===== src/rtl/coherence_pkg.sv =====
// Shared definitions for the coherence hub: default widths and the legacy
// 25-bit change-packet layout {valid, tag, addr}.
package coherence_pkg;

  localparam int ADDR_W_DEF    = 16;
  localparam int TAG_W_DEF     = 8;

  // Field offsets of the existing {1, 8, 16} change packet.
  localparam int PKT_ADDR_LSB  = 0;
  localparam int PKT_TAG_LSB   = PKT_ADDR_LSB + ADDR_W_DEF;
  localparam int PKT_VALID_BIT = PKT_TAG_LSB + TAG_W_DEF;
  localparam int PKT_W         = PKT_VALID_BIT + 1;

  typedef struct packed {
    logic                 valid;
    logic [TAG_W_DEF-1:0] tag;
    logic [ADDR_W_DEF-1:0] addr;
  } chg_pkt_t;

  // k-th candidate of a round-robin search that starts just after cur.
  function automatic int rr_next(input int cur, input int k, input int n);
    return (cur + 1 + k) % n;
  endfunction

endpackage


===== src/rtl/coh_fifo.sv =====
// Per-core pending-change FIFO. Pointers carry an extra wrap bit so full and
// empty are told apart without a separate counter.
module coh_fifo #(
  parameter int WIDTH = 24,
  parameter int DEPTH = 4
) (
  input  logic             clock,
  input  logic             reset,
  input  logic             push,
  input  logic             pop,
  input  logic [WIDTH-1:0] wr_data,
  output logic [WIDTH-1:0] rd_data,
  output logic             full,
  output logic             empty
);

  localparam int AW = $clog2(DEPTH);

  logic [WIDTH-1:0] mem [DEPTH];
  logic [AW:0]      wptr, rptr;
  logic             do_push, do_pop;

  assign do_push = push && !full;
  assign do_pop  = pop && !empty;
  assign empty   = (wptr == rptr);
  assign full    = (wptr[AW] != rptr[AW]) && (wptr[AW-1:0] == rptr[AW-1:0]);
  assign rd_data = mem[rptr[AW-1:0]];

  // Pointer advance; the wrap bit flips each lap of the storage.
  always_ff @(posedge clock or negedge reset) begin
    if (!reset) begin
      wptr <= '0;
      rptr <= '0;
    end else begin
      if (do_push) wptr <= wptr + {{AW{1'b0}}, 1'b1};
      if (do_pop)  rptr <= rptr + {{AW{1'b0}}, 1'b1};
    end
  end

  // Storage needs no reset: empty pointers mask stale contents.
  always_ff @(posedge clock) begin
    if (do_push) mem[wptr[AW-1:0]] <= wr_data;
  end

endmodule


===== src/rtl/cache_coherence_hub.sv =====
// Coherence hub: per-core change FIFOs, round-robin arbiter and a single
// registered invalidate broadcast to every other core.
module cache_coherence_hub
  import coherence_pkg::*;
#(
  parameter int NUM_CORES = 4,
  parameter int ADDR_W    = ADDR_W_DEF,
  parameter int TAG_W     = TAG_W_DEF,
  parameter int DEPTH     = 4,
  parameter int INV_SELF  = 0
) (
  input  logic                         clock,
  input  logic                         reset,
  input  logic [NUM_CORES-1:0]         chg_valid,
  input  logic [NUM_CORES*TAG_W-1:0]   chg_tag,
  input  logic [NUM_CORES*ADDR_W-1:0]  chg_addr,
  output logic [NUM_CORES-1:0]         chg_ready,
  output logic [NUM_CORES-1:0]         inv_valid,
  output logic [ADDR_W-1:0]            inv_addr,
  output logic [TAG_W-1:0]             inv_tag,
  output logic [$clog2(NUM_CORES)-1:0] inv_src,
  output logic [NUM_CORES-1:0]         overflow
);

  localparam int SW = $clog2(NUM_CORES);
  localparam int W  = TAG_W + ADDR_W;

  logic [NUM_CORES-1:0]        full, empty, push, pop, inv_mask;
  logic [NUM_CORES-1:0][W-1:0] head;
  logic [SW-1:0]               last_grant, gnt_idx;
  logic                        gnt_vld;

  assign chg_ready = {NUM_CORES{reset}} & ~full;
  assign push      = chg_valid & chg_ready;

  generate
    for (genvar i = 0; i < NUM_CORES; i++) begin : g_fifo
      coh_fifo #(.WIDTH(W), .DEPTH(DEPTH)) u_fifo (
        .clock   (clock),
        .reset   (reset),
        .push    (push[i]),
        .pop     (pop[i]),
        .wr_data ({chg_tag[i*TAG_W +: TAG_W], chg_addr[i*ADDR_W +: ADDR_W]}),
        .rd_data (head[i]),
        .full    (full[i]),
        .empty   (empty[i])
      );
    end
  endgenerate

  // Round-robin pick: first non-empty FIFO after the last granted core.
  always_comb begin
    gnt_vld = 1'b0;
    gnt_idx = '0;
    for (int k = 0; k < NUM_CORES; k++) begin
      if (!gnt_vld && !empty[rr_next(int'(last_grant), k, NUM_CORES)]) begin
        gnt_vld = 1'b1;
        gnt_idx = SW'(rr_next(int'(last_grant), k, NUM_CORES));
      end
    end
  end

  // Pop the winner's head on the granting edge.
  always_comb begin
    pop = '0;
    if (gnt_vld) pop[gnt_idx] = 1'b1;
  end

  // Invalidate targets: everyone, with the source bit set by INV_SELF.
  always_comb begin
    inv_mask          = '1;
    inv_mask[gnt_idx] = (INV_SELF != 0);
  end

  // Last grant resets to the top core so core 0 is searched first.
  always_ff @(posedge clock or negedge reset) begin
    if (!reset)       last_grant <= SW'(NUM_CORES - 1);
    else if (gnt_vld) last_grant <= gnt_idx;
  end

  // Broadcast register: strobe for one cycle, payload holds between grants.
  always_ff @(posedge clock or negedge reset) begin
    if (!reset) begin
      inv_valid <= '0;
      inv_addr  <= '0;
      inv_tag   <= '0;
      inv_src   <= '0;
    end else begin
      inv_valid <= gnt_vld ? inv_mask : '0;
      if (gnt_vld) begin
        inv_addr <= head[gnt_idx][ADDR_W-1:0];
        inv_tag  <= head[gnt_idx][W-1:ADDR_W];
        inv_src  <= gnt_idx;
      end
    end
  end

  // Sticky drop flag: a valid offered to a full FIFO is lost.
  always_ff @(posedge clock or negedge reset) begin
    if (!reset) overflow <= '0;
    else        overflow <= overflow | (chg_valid & ~chg_ready);
  end

endmodule


===== config.mk =====
export PLATFORM = asap7
export DESIGN_NAME = cache_coherence_hub
export DESIGN_NICKNAME = d
export VERILOG_FILES = /design/src/rtl/coherence_pkg.sv /design/src/rtl/coh_fifo.sv /design/src/rtl/cache_coherence_hub.sv
export SDC_FILE = /design/constraint.sdc
export NUM_CORES = 1
export LEC_CHECK = 0
export ABC_AREA = 1
export ABC_CLOCK_PERIOD_IN_PS = 850
export BUFFER_PORTS_ARGS = -buffer_cell BUFx2_ASAP7_75t_R
export CORE_ASPECT_RATIO = 1.5
export CORE_MARGIN = 1.2
export CORE_UTILIZATION = 40
export CORNER = TC
export CTS_BUF_LIST = BUFx4_ASAP7_75t_R
export DETAILED_ROUTE_END_ITERATION = 7
export MAX_ROUTING_LAYER = M5
export PLACE_DENSITY = 0.55
export SYNTH_ARGS = -nofsm -noshare
export SYNTH_HDL_FRONTEND = slang
export SYNTH_HIERARCHICAL = 1
export SYNTH_MINIMUM_KEEP_SIZE = 0
export SYNTH_SLANG_ARGS = --single-unit

===== constraint.sdc =====
# times in ps, capacitances in fF
create_clock -name clock -period 850 [get_ports clock]
set_clock_uncertainty 5 [all_clocks]
set_input_delay 85 -clock clock [delete_from_list [all_inputs] [get_ports clock]]
set_output_delay 85 -clock clock [all_outputs]
set_load 2 [all_outputs]

==> results.txt, run 1 <==
Max rail drop VDD - 0.00513 V
Seq cells post-synth - 444
Row count - 144
Final WL - 9.56 mm
CTS tree - built
Full die area - 0.00118 mm^2
Post-CTS Setup Inserts - 0
Top cell type's share of synthesized area - 27.5%
Fin. max-slew vios - 31
# fillers - 5168
Die Wd - 28.4 um
Core area - 0.00101 mm^2
Post-Layout Cell Count - 3715
Clock Latency Late Sink - 112 ps
Distinct cell type count after synthesis - 27
Crit path arrival time - 688 ps
Die Y - 41.4 um
Largest net degree at the start of global routing - 101
Post-DP HPWL - 6.29 mm
Crit. End Element - flip-flop
Initial Util - 40.3%
Post-synth top area cell - DFFHQNx1
Post-synthesis sequential area ratio - 33.1%
Grt ovf - 0
Layout cell share with drive strength beyond 1 - 14.4%
Vias in the first global route - 25300
Post-Syn Area - 406 um^2
Placer Congestion - 0.615
Design Area, Final - 426 um^2
Mean Syn Cell Area - 0.126 um^2
Power Density - 10200 mW/mm^2
RSZ-0062 raised after global routing - no
Sequential Area - 135 um^2
Worst-path fanout max - 29
HP Class - in2reg
Remaining antenna violation count - 0
Clock sinks - 444
Worst-case clock buffer depth - 3
Clock Pin Slew Worst Setup and Hold Paths - 19 ps
CTS root buf - BUFx4
First-pass GRT wire length - 14.3 mm
Port Buffer Count - 139
Post-place instance area - 405 um^2
H-tree depth - 3
Slew HR - -4.27%
Hold WS - 15.8 ps
Outcome - finished with violations
Placed Cells - 3474
DRC violations left - 0
Synthesized instance count - 3215
Fin. Hold Viols - 0
Tmin final - 604 ps
Startpoint types - flip-flop
Final period util - 71.0%
Max-Cap Viols - 0
Top-Level Pins - 140
Multi-input gate area - 221 um^2
Leakage - 299 nW
GRT Overall Usage - 12.6%
Post-cts sizing count - 0
Count of warnings emitted by yosys - 36
Worst Tran Pin Value - 334 ps
DR pass1 iterations - 4
Vias per cell - 7.22
N_diodes - 0
Area contributors post-synth - DFFHQNx1, NAND3x1, OAI21x1, NAND2x1, DFFASRHQNx1
# nets final - 3401
Max Freq - 1660 MHz
Failing checks - max-slew violations
DR iter-0 viols - 370
Worst Path Required - 934 ps
Critical path class - reg2reg
Via count - 26800
Final setup violation count - 0
CTS Buf Count - 80
Setup TNS - 0 ps
DR WL/cell - 2.57 um
Area Overhead vs Synth - 4.86%
## worst max-delay path, cell delays in order, from the launching register on
cell and delay, ps:
DFFASRHQNx1 56, BUFx3 50, XNOR2x1 35, NAND2x1 21, NOR2x1 28, NOR2x1 26
NOR2x1 25, OAI21x1 30, NOR2x2 56, NOR2x1 30, AOI21x1 54, BUFx10 47
NOR2x1 18, INVx1 20, AOI21x1 23, AND2x2 30, NOR2x1 13
## per-stage QoR
step | worst slack, ps | power (mW) | utilization, %
after global placement | 223 | 3.83 | 40.1
after global routing | 230 | 4.53 | 42.2
after detailed placement | 254 | 3.87 | 40.1
final | 246 | 4.35 | 42.2
after CTS | 250 | 4.37 | 42.2
after floorplan | 387 | 3.63 | -
## registers in the layout, indices dropped and copies added (netlist names)
name and cells:
g_fifo.u_fifo/mem 384, inv_addr 16, g_fifo.u_fifo/rptr 12, g_fifo.u_fifo/wptr 12, inv_tag 8, inv_valid 4, overflow 4, inv_src 2
last_grant 2
## synth_stat cells
cell	n
OR3x1	2
AOI21x1	89
BUFx3	38
NOR3x1	12
BUFx5	9
BUFx6f	35
INVx2	10
BUFx2	226
DFFHQNx1	384
NOR2x2	9
TIEHIx1	5
INVx1	479
XNOR2x1	8
NAND3x1	384
AND3x1	25
XNOR2x2	9
NAND2x2	1
AO21x1	201
AND2x2	16
BUFx4f	24
AOI22x1	1
AO22x1	96
OAI21x1	409
XOR2x2	21
NAND2x1	502
DFFASRHQNx1	60
NOR2x1	160
## layer usage
metal	part of all wire, %	vias to the layer above	track usage, %	wire (um)
M7	0	-	-	0
M6	0	0	-	0
M5	2.5	0	2.25	236
M4	7.7	204	2.04	737
M3	51	1133	20.8	4910
M2	38	15200	21.9	3680
M1	-	10300	-	-
## power by group
group,internal (mW),switching [mW],total [mW],leakage [nW]
Clock,0.266,0.235,0.501,15.7
Sequential,1.14,0.136,1.28,98.2
Combinational,0.818,1.75,2.57,185
## final timing paths
check / from / slack [ps] / depth (start not counted) / to
setup / recovery: g_fifo[1].u_fifo/rptr[1]$_DFFE_PN0P_ / 246 / 16 / g_fifo[3].u_fifo/rptr[1]$_DFFE_PN0P_
hold / removal: chg_valid[0] / 16 / 3 / overflow[0]$_DFF_PN0_
setup reg to reg: g_fifo[1].u_fifo/rptr[1]$_DFFE_PN0P_ / 246 / 16 / g_fifo[3].u_fifo/rptr[1]$_DFFE_PN0P_
hold reg to reg: g_fifo[0].u_fifo/mem[2][23]$_DFFE_PP_ / 56 / 3 / g_fifo[0].u_fifo/mem[2][23]$_DFFE_PP_
max in group asynchronous: reset / 722 / 2 / last_grant[0]$_DFFE_PN1P_
min in group asynchronous: reset / 29 / 2 / g_fifo[2].u_fifo/wptr[1]$_DFFE_PN0P_
## layout by cell type (no fill, tap or decap)
cell,count
OAI21x1,409
BUFx24,1
AO22x1,96
AO21x1,201
DFFHQNx1,384
OR3x1,2
INVx2,20
INVx1,479
AND3x1,25
XNOR2x2,9
BUFx4,127
AOI21x1,89
NOR3x1,12
NAND3x1,384
AOI22x1,1
BUFx3,26
BUFx6f,6
BUFx2,242
BUFx10,4
AND2x2,16
NOR2x1,160
NOR2x2,9
TIEHIx1,60
XOR2x2,21
DFFASRHQNx1,60
NAND2x2,1
NAND2x1,502
XNOR2x1,8
## kinds of logic (layout without fill, tap and decap cells)
| logic type | count (synthesis) | count (layout) | share of synthesized area [%] |
|---|---|---|---|
| AND/OR/NAND/NOR | 1111 | 1111 | 31.2 |
| flip-flops | 444 | 444 | 33.1 |
| buffers and inverters | 821 | 905 | 12.4 |
| other | 5 | 60 | 0.0538 |
| AO/OA/AOI/OAI | 796 | 796 | 21.8 |
| XOR/XNOR | 38 | 38 | 1.53 |
## what timing repair did
action / in CTS / in global routing
setup endpoints to repair: 0 / 0
hold buffers: 102 / 1
endpoints found under the hold margin: 388 / 1
## area by class of cell
cell class	count	area share (%)
well taps	361	2.47
tie cells	60	0.616
multi-input cells	1945	51.9
inverters	489	5.05
repair buffers	279	5.17
clock inverters	10	0.137
clock buffers	127	3.04
flip-flops and latches	444	31.6
Power figures use the tool's default switching activity.
==> run 2: changes to the inputs <==
--- a/config.mk
+++ b/config.mk
@@ -6,7 +6,7 @@
 export NUM_CORES = 1
 export LEC_CHECK = 0
 export ABC_AREA = 1
-export ABC_CLOCK_PERIOD_IN_PS = 850
+export ABC_CLOCK_PERIOD_IN_PS = 570
 export BUFFER_PORTS_ARGS = -buffer_cell BUFx2_ASAP7_75t_R
 export CORE_ASPECT_RATIO = 1.5
 export CORE_MARGIN = 1.2
==> constraint.sdc (replaced) <==
# times in ps, capacitances in fF
create_clock -name clock -period 570 [get_ports clock]
set_clock_uncertainty 5 [all_clocks]
set_input_delay 57 -clock clock [delete_from_list [all_inputs] [get_ports clock]]
set_output_delay 57 -clock clock [all_outputs]
set_load 2 [all_outputs]
==> run 2 against run 1 <==
Compared with the run above: the run now ends clean; total power rose by 51%; final cell count rose by 6.9%; critical endpoint is now g_fifo[1].u_fifo/rptr[1]$_DFFE_PN0P_; largest power group unchanged; combinational power rose by 53%; critical path type unchanged; first-iteration DRC count is 2.2% higher.
==> results.txt, run 2 (synthesized netlist as in run 1, its figures left out) <==
Top-Level Pins - 140
# nets final - 3658
Remaining antenna violation count - 0
Largest register FFs - 384
Clock Latency Late Sink - 111 ps
Worst path max stage delay - 90 ps
First-pass GRT wire length - 14.8 mm
Row count - 144
Area Overhead vs Synth - 9.56%
Max-Cap Viols - 0
DR WL/cell - 2.49 um
Slew HR - 17.6%
CTS Buf Count - 80
Max Freq - 1890 MHz
Hold WS - 10.1 ps
Leakage - 322 nW
M4 wire len - 761 um
Worst-case clock buffer depth - 3
DR iter-0 viols - 378
N_diodes - 0
Reg2Reg Setup Slack - 41 ps
Post-Layout Cell Count - 3970
Power Density - 14800 mW/mm^2
R2R Path End - g_fifo[1].u_fifo/rptr[1]$_DFFE_PN0P_
Die Y - 41.4 um
Clock sinks - 444
Tmin final - 529 ps
H-tree depth - 3
Fin. Hold Viols - 0
Largest net degree at the start of global routing - 98
Fin. max-slew vios - 0
Crit path arrival time - 615 ps
Worst-path fanout max - 12
Worst Tran Pin Value - 264 ps
Crit. End Element - flip-flop
Vias per cell - 7.00
R2r startpoint - g_fifo[2].u_fifo/wptr[1]$_DFFE_PN0P_
Layout cell share with drive strength beyond 1 - 20.4%
HP Class - in2async
GRT Overall Usage - 13.1%
Sequential Area - 135 um^2
Most frequent cells in the layout - NAND2x1, INVx1, BUFx2, OAI21x1
Critical path, cell by cell - XNOR2x1 -> NAND2x1 -> NOR2x1 -> NAND2x1 -> INVx1 -> OAI21x1 -> NAND2x1 -> OR3x1 -> AOI21x1 -> NOR2x1 -> INVx1 -> AOI21x1 -> AND2x2 -> NOR2x1
Critical path class - reg2reg
# fillers - 5288
Startpoint types - flip-flop
Final WL - 9.87 mm
Core area - 0.00101 mm^2
DRC violations left - 0
Final period util - 92.8%
Multi-input gate area - 221 um^2
Grt ovf - 0
CP delay by family, top - simple AND/OR/NAND/NOR gates
CTS root buf - BUFx4
Commonest non-fill, non-tap cell in the layout - NAND2x1
DR pass1 iterations - 6
Die Wd - 28.4 um
Final setup violation count - 0
Post-CTS Setup Inserts - 0
CTS tree - built
R2R depth - 14
CP max stage cell - DFFASRHQNx1
Via count - 27800
Max rail drop VDD - 0.00739 V
Placer Congestion - 0.645
Outcome - completed
Full die area - 0.00118 mm^2
Fin util - 44.1%
M3 Wirelength - 5.09 mm
Placed Cells - 3509
Initial Util - 40.3%
Wire length on M2 - 3.74 mm
Clock Pin Slew Worst Setup and Hold Paths - 19 ps
Setup TNS - 0 ps
Post-DP HPWL - 6.60 mm
Worst Path Required - 656 ps
Critical Path Source - g_fifo[2].u_fifo/wptr[1]$_DFFE_PN0P_
CP Capture Point - g_fifo[1].u_fifo/rptr[1]$_DFFE_PN0P_
Total Power - 6.58 mW
Port Buffer Count - 139
Vias in the first global route - 26400
RSZ-0062 raised after global routing - no
Stages on worst setup path - 14
CP bufs+invs - 2
-- run 2: worst min path at each step --
stage | slack [ps] | end | from
2_1_floorplan | 25 | last_grant[0]$_DFFE_PN1P_ | reset
3_3_place_gp | 56 | g_fifo[0].u_fifo/mem[2][8]$_DFFE_PP_ | g_fifo[0].u_fifo/mem[2][8]$_DFFE_PP_
3_5_place_dp | 56 | g_fifo[2].u_fifo/mem[2][3]$_DFFE_PP_ | g_fifo[2].u_fifo/mem[2][3]$_DFFE_PP_
4_1_cts | 0.03 | g_fifo[1].u_fifo/mem[0][6]$_DFFE_PP_ | chg_addr[22]
5_1_grt | 0.1 | g_fifo[2].u_fifo/mem[1][8]$_DFFE_PP_ | chg_addr[40]
6_report | 10 | overflow[2]$_DFF_PN0_ | reset
-- run 2: cell type report --
class | count | share of cell area (%)
clock inverter | 12 | 0.160
timing repair buffer | 536 | 9.29
clock buffer | 123 | 2.82
inverter | 489 | 4.84
tie | 60 | 0.589
tap | 361 | 2.36
sequential | 444 | 30.3
multi-input combinational | 1945 | 49.7
-- run 2: tightest hold or removal path: stages --
cell and delay (ps):
BUFx2 13, BUFx2 20, BUFx3 79
-- run 2: timing repair --
action                                 in CTS  in global routing
endpoints found under the hold margin     414                 85
gates resized for setup                     0                  0
hold buffers                              285                 41
-- run 2: stage by stage --
stage | cell area (um^2) | setup WS [ps]
global placement | 408 | 58.1
global route | 445 | 24.5
CTS | 442 | 47.0
detailed placement | 408 | 48.3
floorplan | 409 | 107
finish | 445 | 41.2
-- run 2: layer usage --
layer  up-vias  global-route usage [%]  share of wire, %
M2       15600                    22.3                38
M7           -                       -                 0
M6           0                       -                 0
M4         191                    2.02               7.7
M5           0                    2.52               2.8
M1       10800                       -                 -
M3        1180                    21.7                52
-- run 2: report_power, final --
part           switching [mW]  internal, mW
logic                    2.66          1.28
registers               0.202          1.71
clock network           0.350         0.386
